<file path="src/rtl/seq_muldiv_if.sv">
// Start/busy/done request bus between the EX stage and the multi-cycle mul/div unit.
// master = CPU side (drives start/op/a/b), slave = unit side (drives results and status).
interface seq_muldiv_if #(
   parameter int WIDTH = 32
);
   // Handshake: start is sampled only while the unit is idle; the operation is accepted
   // on that edge, busy is high from the next cycle, and done pulses for exactly one
   // cycle with hi/lo/div_zero valid. start seen while busy or in DONE is dropped.
   logic             start;
   logic [1:0]       op;
   logic [WIDTH-1:0] a;
   logic [WIDTH-1:0] b;
   logic             busy;
   logic             done;
   logic [WIDTH-1:0] hi;
   logic [WIDTH-1:0] lo;
   logic             div_zero;

   modport master (output start, op, a, b, input busy, done, hi, lo, div_zero);
   modport slave  (input start, op, a, b, output busy, done, hi, lo, div_zero);
endinterface

</file>
<file path="src/rtl/seq_muldiv_unit.sv">
// Iterative signed/unsigned multiply and restoring divide, one bit per cycle,
// producing a HI/LO pair (product halves, or remainder/quotient).
module seq_muldiv_unit #(
   parameter int WIDTH = 32
) (
   input  logic         clk,
   input  logic         rstn,
   seq_muldiv_if.slave  bus,
   output logic [1:0]   o_dbg_state
);
   localparam int CW = $clog2(WIDTH + 1);

   typedef enum logic [1:0] {
      S_IDLE = 2'd0,
      S_CALC = 2'd1,
      S_FIX  = 2'd2,
      S_DONE = 2'd3
   } state_t;

   state_t             r_state;
   logic [CW-1:0]      r_cnt;
   logic               r_is_div;
   logic               r_neg_q;
   logic               r_neg_r;
   logic [WIDTH-1:0]   r_mb;
   logic [2*WIDTH-1:0] r_acc;
   logic [WIDTH:0]     r_rem;
   logic [WIDTH-1:0]   r_res_hi;
   logic [WIDTH-1:0]   r_res_lo;
   logic               r_res_dz;
   logic               r_busy;
   logic               r_done;
   logic               r_dz;
   logic [WIDTH-1:0]   r_hi;
   logic [WIDTH-1:0]   r_lo;

   logic               w_signed;
   logic               w_is_div;
   logic [WIDTH-1:0]   w_abs_a;
   logic [WIDTH-1:0]   w_abs_b;
   logic [WIDTH-1:0]   w_addend;
   logic [WIDTH:0]     w_mul_sum;
   logic [WIDTH:0]     w_shift;
   logic [WIDTH:0]     w_diff;
   logic [2*WIDTH-1:0] w_prod_fix;
   logic [WIDTH-1:0]   w_quo_fix;
   logic [WIDTH-1:0]   w_rem_fix;

   assign w_signed = ~bus.op[0];
   assign w_is_div = bus.op[1];
   // Magnitudes stay unsigned in WIDTH bits, so -2^(W-1) maps to 2^(W-1) without overflow.
   assign w_abs_a  = (w_signed && bus.a[WIDTH-1]) ? -bus.a : bus.a;
   assign w_abs_b  = (w_signed && bus.b[WIDTH-1]) ? -bus.b : bus.b;

   // Multiply: multiplier sits in acc[W-1:0] and is shifted out LSB-first.
   assign w_addend  = r_acc[0] ? r_mb : {WIDTH{1'b0}};
   assign w_mul_sum = {1'b0, r_acc[2*WIDTH-1:WIDTH]} + {1'b0, w_addend};

   // Divide: dividend bits shift out of acc[W-1] into the remainder, quotient bits shift in.
   assign w_shift = {r_rem[WIDTH-1:0], r_acc[WIDTH-1]};
   assign w_diff  = w_shift - {1'b0, r_mb};

   assign w_prod_fix = r_neg_q ? -r_acc : r_acc;
   assign w_quo_fix  = r_neg_q ? -r_acc[WIDTH-1:0] : r_acc[WIDTH-1:0];
   assign w_rem_fix  = r_neg_r ? -r_rem[WIDTH-1:0] : r_rem[WIDTH-1:0];

   always_ff @(posedge clk) begin
      if (!rstn) begin
         r_state  <= S_IDLE;
         r_cnt    <= '0;
         r_is_div <= 1'b0;
         r_neg_q  <= 1'b0;
         r_neg_r  <= 1'b0;
         r_mb     <= '0;
         r_acc    <= '0;
         r_rem    <= '0;
         r_res_hi <= '0;
         r_res_lo <= '0;
         r_res_dz <= 1'b0;
         r_busy   <= 1'b0;
         r_done   <= 1'b0;
         r_dz     <= 1'b0;
         r_hi     <= '0;
         r_lo     <= '0;
      end else begin
         case (r_state)
            S_IDLE: begin
               r_done <= 1'b0;
               if (bus.start) begin
                  r_is_div <= w_is_div;
                  r_busy   <= 1'b1;
                  r_cnt    <= CW'(WIDTH);
                  r_rem    <= '0;
                  if (w_is_div) begin
                     r_mb    <= w_abs_b;
                     r_acc   <= {{WIDTH{1'b0}}, w_abs_a};
                     r_neg_q <= w_signed & (bus.a[WIDTH-1] ^ bus.b[WIDTH-1]);
                     r_neg_r <= w_signed & bus.a[WIDTH-1];
                     if (bus.b == '0) begin
                        r_res_hi <= bus.a;
                        r_res_lo <= '1;
                        r_res_dz <= 1'b1;
                        r_state  <= S_DONE;
                     end else begin
                        r_res_dz <= 1'b0;
                        r_state  <= S_CALC;
                     end
                  end else begin
                     r_mb     <= w_abs_a;
                     r_acc    <= {{WIDTH{1'b0}}, w_abs_b};
                     r_neg_q  <= w_signed & (bus.a[WIDTH-1] ^ bus.b[WIDTH-1]);
                     r_neg_r  <= 1'b0;
                     r_res_dz <= 1'b0;
                     r_state  <= S_CALC;
                  end
               end
            end
            S_CALC: begin
               r_cnt <= r_cnt - CW'(1);
               if (r_is_div) begin
                  r_rem            <= w_diff[WIDTH] ? w_shift : w_diff;
                  r_acc[WIDTH-1:0] <= {r_acc[WIDTH-2:0], ~w_diff[WIDTH]};
               end else begin
                  r_acc <= {w_mul_sum, r_acc[WIDTH-1:1]};
               end
               if (r_cnt == CW'(1)) r_state <= S_FIX;
            end
            S_FIX: begin
               if (r_is_div) begin
                  r_res_hi <= w_rem_fix;
                  r_res_lo <= w_quo_fix;
               end else begin
                  {r_res_hi, r_res_lo} <= w_prod_fix;
               end
               r_busy  <= 1'b0;
               r_state <= S_DONE;
            end
            S_DONE: begin
               r_hi    <= r_res_hi;
               r_lo    <= r_res_lo;
               r_dz    <= r_res_dz;
               r_done  <= 1'b1;
               r_busy  <= 1'b0;
               r_state <= S_IDLE;
            end
            default: r_state <= S_IDLE;
         endcase
      end
   end

   assign bus.busy     = r_busy;
   assign bus.done     = r_done;
   assign bus.hi       = r_hi;
   assign bus.lo       = r_lo;
   assign bus.div_zero = r_dz;
   assign o_dbg_state  = r_state;
endmodule
</file>
<file path="src/flat_wrapper.sv">
// flat-port wrapper written by rule: the top's interface ports become plain ports
module seq_muldiv_unit_flat 
#(
   parameter int WIDTH = 32
)
  (clk, rstn, o_dbg_state, bus_start, bus_op, bus_a, bus_b, bus_busy, bus_done, bus_hi, bus_lo, bus_div_zero);
  seq_muldiv_if #(.WIDTH(WIDTH)) bus_i ();
  input  logic clk;
  input  logic rstn;
  output logic [1:0] o_dbg_state;
  input wire logic [$bits(bus_i.start)-1:0] bus_start;
  input wire logic [$bits(bus_i.op)-1:0] bus_op;
  input wire logic [$bits(bus_i.a)-1:0] bus_a;
  input wire logic [$bits(bus_i.b)-1:0] bus_b;
  output wire logic [$bits(bus_i.busy)-1:0] bus_busy;
  output wire logic [$bits(bus_i.done)-1:0] bus_done;
  output wire logic [$bits(bus_i.hi)-1:0] bus_hi;
  output wire logic [$bits(bus_i.lo)-1:0] bus_lo;
  output wire logic [$bits(bus_i.div_zero)-1:0] bus_div_zero;
  assign bus_i.start = bus_start;
  assign bus_i.op = bus_op;
  assign bus_i.a = bus_a;
  assign bus_i.b = bus_b;
  assign bus_busy = bus_i.busy;
  assign bus_done = bus_i.done;
  assign bus_hi = bus_i.hi;
  assign bus_lo = bus_i.lo;
  assign bus_div_zero = bus_i.div_zero;
  seq_muldiv_unit #(.WIDTH(WIDTH)) u_core (.clk(clk), .rstn(rstn), .bus(bus_i), .o_dbg_state(o_dbg_state));
endmodule
</file>
<file path="config.mk">
export PLATFORM = ihp-sg13g2
export DESIGN_NAME = seq_muldiv_unit_flat
export DESIGN_NICKNAME = d
export VERILOG_FILES = /design/src/rtl/seq_muldiv_if.sv /design/src/rtl/seq_muldiv_unit.sv /design/src/flat_wrapper.sv
export SDC_FILE = /design/constraint.sdc
export NUM_CORES = 1
export LEC_CHECK = 0
export BUFFER_PORTS_ARGS = -buffer_cell sg13g2_buf_1
export CAP_MARGIN = 20
export CORE_ASPECT_RATIO = 0.9
export CORE_MARGIN = 30
export CORE_UTILIZATION = 50
export DETAILED_ROUTE_END_ITERATION = 10
export MAX_ROUTING_LAYER = Metal4
export PLACE_DENSITY = 0.68
export SETUP_SLACK_MARGIN = 0.4
export SYNTH_ARGS = -nofsm -noshare
export SYNTH_HDL_FRONTEND = slang
export SYNTH_SLANG_ARGS = --single-unit
</file>
<file path="constraint.sdc">
create_clock -name clk -period 3.2 [get_ports clk]
set_clock_uncertainty 0.1 [all_clocks]
set_input_delay 0 -clock clk [delete_from_list [all_inputs] [get_ports clk]]
set_output_delay 0 -clock clk [all_outputs]
set_load 0.03 [all_outputs]
</file>
==> results of run 1 <==
sequential cells by signal, indices dropped and copies added, names as in the netlist, 2 cells and up:
name,count
u_core.r_acc,64
u_core.bus.hi,32
u_core.bus.lo,32
u_core.r_mb,32
u_core.r_rem,32
u_core.r_res_hi,32
u_core.r_res_lo,32
u_core.r_cnt,6
u_core.o_dbg_state,2
through the flow:
stage,std cells,hold slack [ps]
5_1_grt,3368,24.4
4_1_cts,3308,1.87
6_report,3368,50.8
3_3_place_gp,3219,186
2_1_floorplan,3146,43.2
3_5_place_dp,3219,190
worst min-delay path: stages:
cell,delay [ps]
buf_1,110
xor2_1,100
nand2_1,40
a21o_1,100
timing repair:
item | in CTS | in global routing
pin swaps | 5 | 51
hold buffers | 32 | 0
cloned | 0 | 0
setup buffers | 7 | 60
gates resized for setup | 10 | 61
setup endpoints to repair | 34 | 89
hold endpoints to repair | 33 | 0
synth_stat cells (7+ instances only):
library cell    n
nand2_1       309
a21o_1         26
buf_2          50
nor4_1         20
buf_4          14
or2_1          30
buf_1         294
dfrbpq_1      271
a21oi_1       269
xnor2_1       176
or3_1          11
mux2_1         66
a221oi_1       55
o21ai_1       260
and4_1          7
nor2b_1        52
nand4_1        18
a22oi_1        58
nand3b_1        8
nand2b_1       65
inv_1          79
and2_1         48
nor4_2         12
nor3_1        128
nand3_1       154
xor2_1         90
nor2_1        278
layer usage:
metal | vias to the layer above | GRT usage (%) | wire length, µm
Metal1 | 10600 | - | -
Metal2 | 9957 | 25.5 | 46400
Metal3 | 874 | 19.4 | 47700
Metal4 | 0 | 0.465 | 6130
Metal5 | - | - | 0
power by group:
group	internal (mW)	switching (mW)
logic	0.500	0.862
clock network	2.23	1.13
registers	4.79	0.128
total	7.52	2.12
final cells by class:
type	instances	area (µm²)	area share [%]
inverter	79	432	0.982
timing repair buffer	537	4390	9.98
clock buffer	49	2220	5.05
clock inverter	1	5.44	0.0124
sequential	271	13300	30.3
tie	271	1970	4.47
multi-input combinational	2160	21700	49.2
worst paths after layout:
kind,start,to
setup / recovery,u_core.r_acc[0],u_core.r_acc[61]
hold / removal,bus_b[30],u_core.r_mb[30]
setup reg to reg,u_core.r_acc[0],u_core.r_acc[61]
hold reg to reg,u_core.bus.lo[20],u_core.bus.lo[20]
cells by family after synthesis:
logic type      after synthesis  share of synthesized area (%)
compound gates              668                           17.2
xor+xnor                    266                           10.1
buf+inv                     444                           8.93
flops                       271                           34.8
mux                          66                           3.14
other cells                   1                         0.0190
simple gates               1160                           25.9
==> results by group, run 1 <==
Placement
  – RePlAce Congestion: ~0.69
  – PortBufs: around 140
  – Pre-CTS WS: 236 ps
  – Cell Area, Placed: around 40000 µm²
  – HPWL after DPL: 80.9 mm

Layout
  – Diode count: 0
  – Nets: approximately 3400
  – Fillers: 4292
  – Ratio of cells with drive above 1 in the final layout: about 4.6%
  – Final design utilization: a little under 60%
  – Most frequent cells in the layout: buf_1 (464), nand2_1 (308), nor2_1 (276)
  – Commonest non-fill, non-tap cell in the layout: buf_1
  – Layout area overhead: 15.2%
  – Design Area, Final: approximately 44000 µm²

Logic synthesis
  – Synth Cell Area: between 30000 and 40000 µm²
  – Library cells used by synthesis: 37
  – Top cells by area, synth: dfrbpq_1 (35%), xnor2_1 (6.7%), a21oi_1 (6.4%)
  – Register bit total from synthesis: 271
  – Post-synth top area cell: dfrbpq_1
  – Yosys warnings: 1
  – Synthesized instance count: between 2000 and 3000
  – Sequential area share after synthesis: around a third
  – Synth Flop Type: dfrbpq_1
  – Synth top area share: between 30% and 40%
  – Synth Area per Inst: ~13 µm²

Worst setup path
  – Critical path cell sequence: buf_8 > buf_8 > buf_4 > buf_2 > nand2_1 > xnor2_1 > buf_2 > nor2_1 > nand3_1 > buf_1 > nor3_2 > buf_8 > nor4_2 > nor4_2 > o21ai_1 > o21ai_1 > a221oi_1 > buf_2 > and3_1 > or4_1
  – Critical Path End Type: register
  – Max stage delay on crit path: between 200 and 250 ps
  – Crit path arrival time: 2800 ps
  – Worst EP required: between 3000 and 4000 ps
  – Worst r2r path cells: 20
  – Slowest cell on the critical path: dfrbpq_2
  – Worst Path Buf+Inv: 8
  – Critical path class: register to register
  – Critical Path Stages: 20
  – Largest fanout on the critical path: 8
  – Reg2reg setup slack: between 400 and 500 ps
  – Crit-path leading delay family: simple AND/OR/NAND/NOR gates
  – Setup crit start kind: register

Floorplanning
  – Starting density of the core: ~50%
  – # Taps: 0
  – Top Ports: approximately 140
  – DIE AREA: around 110000 µm²
  – Chip Width: 351 µm
  – # rows: between 60 and 70
  – Die Y-Extent: between 300 and 400 µm
  – Core area: about 76000 µm²

STA
  – Tcrit/Tclk final: between 80% and 90%
  – Worst Max-Slew Pin Slew: 617 ps
  – Fmax: roughly 360 MHz
  – Total negative slack: 0 ps
  – Final setup violation count: 0
  – Max-slew violations: 0
  – Max-fanout violation count: 0
  – Worst setup slack after layout: ~440 ps
  – Min Tclk post-route: 2760 ps
  – Final Hold Vio Count: 0
  – RSZ-0062 raised after global routing: true
  – Rel. slew slack: 75.4%

Detailed routing
  – Vias per inst: 6.36
  – First DRT Iteration DRCs: approximately 1600
  – Total Routed Length: between 100 and 150 mm
  – # DRC: 0
  – Pre-antenna DRT Iters: 5
  – Vias: ~21000
  – Antenna-violating nets left: 0
  – Drt wl/cell: between 20 and 30 µm

Pwr
  – Leakage: 2190 nW
  – Power Dens Cells: roughly 220 nW/µm²
  – Peak VDD IR: about 6.5 mV
  – Power Total: between 9 and 10 mW

Global route
  – Initial antenna violation count: 0
  – Total grt overflow: 0
  – Largest net degree at the start of global routing: 9
  – GRT Util Overall: between 10% and 20%
  – Vias in the first global route: roughly 21000
  – First-pass GRT wire length: about 150 mm

Clocking
  – CTS Buf Count: 43
  – Clock latency on the worst-skew pair: approximately 280 ps
  – # H-tree levels: 3
  – Clock Pin Slew Worst Setup and Hold Paths: approximately 30 ps
  – CTS tree: built
  – Clk sink count: around 270
  – Clock root buffer: buf_16
  – Clock tree buffer depth: 3

Hold path
  – HP Class: primary input to register
  – Worst hold path depth: 4

Flow run
  – Max-cap viol count: 0

Outcome
  – Outcome: completed
Note: power is estimated with default switching activity, not from simulation.
==> run 2, diff against run 1 <==
--- a/config.mk
+++ b/config.mk
@@ -10,9 +10,11 @@
 export CORE_ASPECT_RATIO = 0.9
 export CORE_MARGIN = 30
 export CORE_UTILIZATION = 50
+export CTS_CLUSTER_DIAMETER = 100
 export DETAILED_ROUTE_END_ITERATION = 10
 export MAX_ROUTING_LAYER = Metal4
 export PLACE_DENSITY = 0.68
+export REMOVE_ABC_BUFFERS = 1
 export SETUP_SLACK_MARGIN = 0.4
 export SYNTH_ARGS = -nofsm -noshare
 export SYNTH_HDL_FRONTEND = slang
==> run 2 against run 1 <==
- sequential share of layout area is essentially flat
- fmax shrank 0.77%
- sequential cell count is the same
- count of clock-buffer cells in the layout is the same
- sequential power is essentially flat
- utilization shrank 0.067 points
- critical endpoint is now u_core.r_rem[27]
- largest power group unchanged
- highest routed layer unchanged
==> results by group, run 2 (synthesis gave the netlist of run 1 again) <==
Outcome
  – Outcome: completed

Layout
  – Layout area overhead: 15.1%
  – Commonest non-fill, non-tap cell in the layout: buf_1
  – Max FFs per register: 64 (unchanged)
  – Top reg by flops: u_core.r_acc
  – Ratio of cells with drive above 1 in the final layout: 4.19% (-0.44 points)
  – Fillers: 4210 (-1.9%)
  – Diode count: 0 (unchanged)
  – Most frequent cells in the layout: buf_1 (468), nand2_1 (306), nor2_1 (277)
  – Nets: 3428 (-0.12%)
  – Final design utilization: 57.9% (-0.067 points)
  – Footprint of the multi-input gates: 21700 µm² (about the same)
  – Seq. cell area: 13300 µm² (-0.14%)

Floorplanning
  – # rows: 69 (unchanged)
  – DIE AREA: 113000 µm² (unchanged)
  – Starting density of the core: 50.3% (unchanged)
  – # Taps: 0 (unchanged)
  – Core area: 75900 µm² (unchanged)
  – Top Ports: 138 (unchanged)
  – Chip Width: 351 µm (unchanged)
  – Die Y-Extent: 322 µm (unchanged)

STA
  – Rel. slew slack: 67.0% (-8.4 points)
  – Tcrit/Tclk final: 86.8% (+0.67 points)
  – Total negative slack: 0 ps (unchanged)
  – Min Hold Slack: 28.7 ps (-22.1 ps)
  – RSZ-0062 raised after global routing: true
  – Max-fanout violation count: 0 (unchanged)
  – Final Hold Vio Count: 0 (unchanged)
  – Min Tclk post-route: 2780 ps (+21.4 ps)
  – Worst Max-Slew Pin Slew: 827 ps (+210 ps)
  – Final setup violation count: 0 (unchanged)
  – Fmax: 360 MHz (-0.77%)
  – Max-slew violations: 0 (unchanged)

Detailed routing
  – Drt wl/cell: 28.6 µm (-3.8%)
  – Antenna-violating nets left: 0 (unchanged)
  – First DRT Iteration DRCs: 1528 (-3.6%)
  – # DRC: 0 (unchanged)
  – Vias per inst: 6.30 (-0.97%)
  – Total Routed Length: 96.4 mm (-3.9%)
  – Pre-antenna DRT Iters: 5 (unchanged)
  – Vias: 21200 (-1.0%)

Pwr
  – Seq pwr share: 51.2% (about the same)
  – Switching Share: 21.7% (-0.26 points)
  – Power Dens Cells: 219 nW/µm² (-0.13%)
  – Peak VDD IR: 4.99 mV (-24%)
  – Clock network power share: 34.9% (about the same)
  – P_sw: 2.09 mW (-1.4%)
  – Leakage: 2200 nW (+0.76%)
  – P_int: 7.53 mW (about the same)
  – Comb pwr share: 13.9% (-0.2 points)

Placement
  – RePlAce Congestion: 0.718 (+3.7%)
  – PortBufs: 137 (unchanged)
  – HPWL after DPL: 77.7 mm (-4.0%)

Worst setup path
  – Setup crit start kind: register
  – Critical path class: register to register
  – Largest fanout on the critical path: 7 (-1)
  – Crit path arrival time: 2820 ps (+20 ps)
  – Worst EP required: 3250 ps (about the same)
  – Critical Path End Type: register

Global route
  – Initial antenna violation count: 0 (unchanged)
  – Busiest layer in global routing: Metal2
  – Vias in the first global route: 20600 (-1.2%)
  – GRT Metal4 Usage: 0.686% (+0.22 points)
  – Total grt overflow: 0 (unchanged)
  – Largest net degree at the start of global routing: 9 (unchanged)
  – First-pass GRT wire length: 144 mm (-2.7%)
  – Metal3 usage: 17.8% (-1.6 points)
  – GRT Util Overall: 14.8% (-0.61 points)
  – Metal2 GRT Util: 25.3% (-0.20 points)

Clocking
  – Clock latency on the worst-skew pair: 280 ps (about the same)
  – Clock tree buffer depth: 3 (unchanged)
  – Clock Pin Slew Worst Setup and Hold Paths: 30 ps (about the same)
  – CTS Buf Count: 44 (+2.3%)
  – CTS tree: built
  – # H-tree levels: 3 (unchanged)
  – Clk sink count: 271 (unchanged)
  – Clock root buffer: buf_16

Hold path
  – HP Class: primary input to register

Flow run
  – Max-cap viol count: 0 (unchanged)
[run 2: cell types whose count changed in the layout (fill, tap and decap cells not counted), moves of 3 or more]
| cell | before | now |
|---|---|---|
| buf_1 | 464 | 468 |
| dfrbpq_1 | 252 | 262 |
| buf_2 | 29 | 20 |
| dfrbpq_2 | 19 | 9 |
| dlygate4sd3_1 | 32 | 35 |
| buf_8 | 7 | 4 |
[run 2: final timing paths]
kind	startpoint	end	slack, ps	cells past startpoint
max	u_core.r_mb[2]	u_core.r_rem[27]	420	22
min reg2reg	u_core.bus.hi[11]	u_core.bus.hi[11]	190	2
max reg2reg	u_core.r_mb[2]	u_core.r_rem[27]	420	22
min	bus_a[14]	u_core.r_res_hi[14]	30	5
[run 2: layout make-up]
| type | instances | area share, % |
|---|---|---|
| sequential | 271 | 30.2 |
| clock buffer | 49 | 5.06 |
| inverter | 79 | 0.983 |
| clock inverter | 4 | 0.0702 |
| timing repair buffer | 532 | 9.82 |
| multi-input combinational | 2160 | 49.3 |
| tie | 271 | 4.48 |
[run 2: per-stage QoR]
| stage | setup slack, ps | instance area, µm² | power [mW] | cells |
|---|---|---|---|---|
| after floorplan | -624 | 37200 | 5.72 | 2781 |
| after global placement | 291 | 40300 | 6.14 | 3206 |
| after detailed placement | 179 | 40300 | 6.17 | 3206 |
| after CTS | 391 | 43300 | 9.56 | 3308 |
| after global routing | 275 | 43900 | 9.90 | 3366 |
| final | 423 | 43900 | 9.61 | 3366 |
[run 2: what timing repair did]
action                                 in CTS  in global routing
pin swaps                                   7                 65
gates resized for setup                    13                 40
gates cloned                                0                  0
endpoints found under the hold margin      34                  0
setup buffers                              14                 58
hold buffers                               35                  0
setup endpoints to repair                  35                 59
[run 2: power by group through the flow]
| stage | combinational [mW] | clock [mW] | sequential [mW] |
|---|---|---|---|
| 6_report | 1.34 | 3.36 | 4.92 |
| 5_1_grt | 1.46 | 3.51 | 4.93 |
| 4_1_cts | 1.27 | 3.38 | 4.92 |
| 3_5_place_dp | 1.21 | 0 | 4.95 |
| 3_3_place_gp | 1.19 | 0 | 4.95 |
| 2_1_floorplan | 0.756 | 0 | 4.96 |
[run 2: per-layer routing]
metal / up-vias / wire length [µm]
Metal5: - / 0
Metal1: 10600 / -
Metal4: 0 / 5870
Metal2: 9767 / 46800
Metal3: 868 / 43700
[run 2: critical path, stage by stage, from the launching register on]
cell	delay, ps
dfrbpq_1	280
a221oi_1	270
o21ai_1	120
a221oi_1	230
or3_1	170
a22oi_1	100
buf_8	110
buf_8	70
buf_1	60
buf_1	70
buf_1	60
buf_1	60
buf_1	70
buf_1	70
buf_1	70
nor2_2	40
and2_2	130
nand2_2	60
a21oi_2	80
xnor2_1	100
nand3_1	100
xor2_1	120
o21ai_1	100
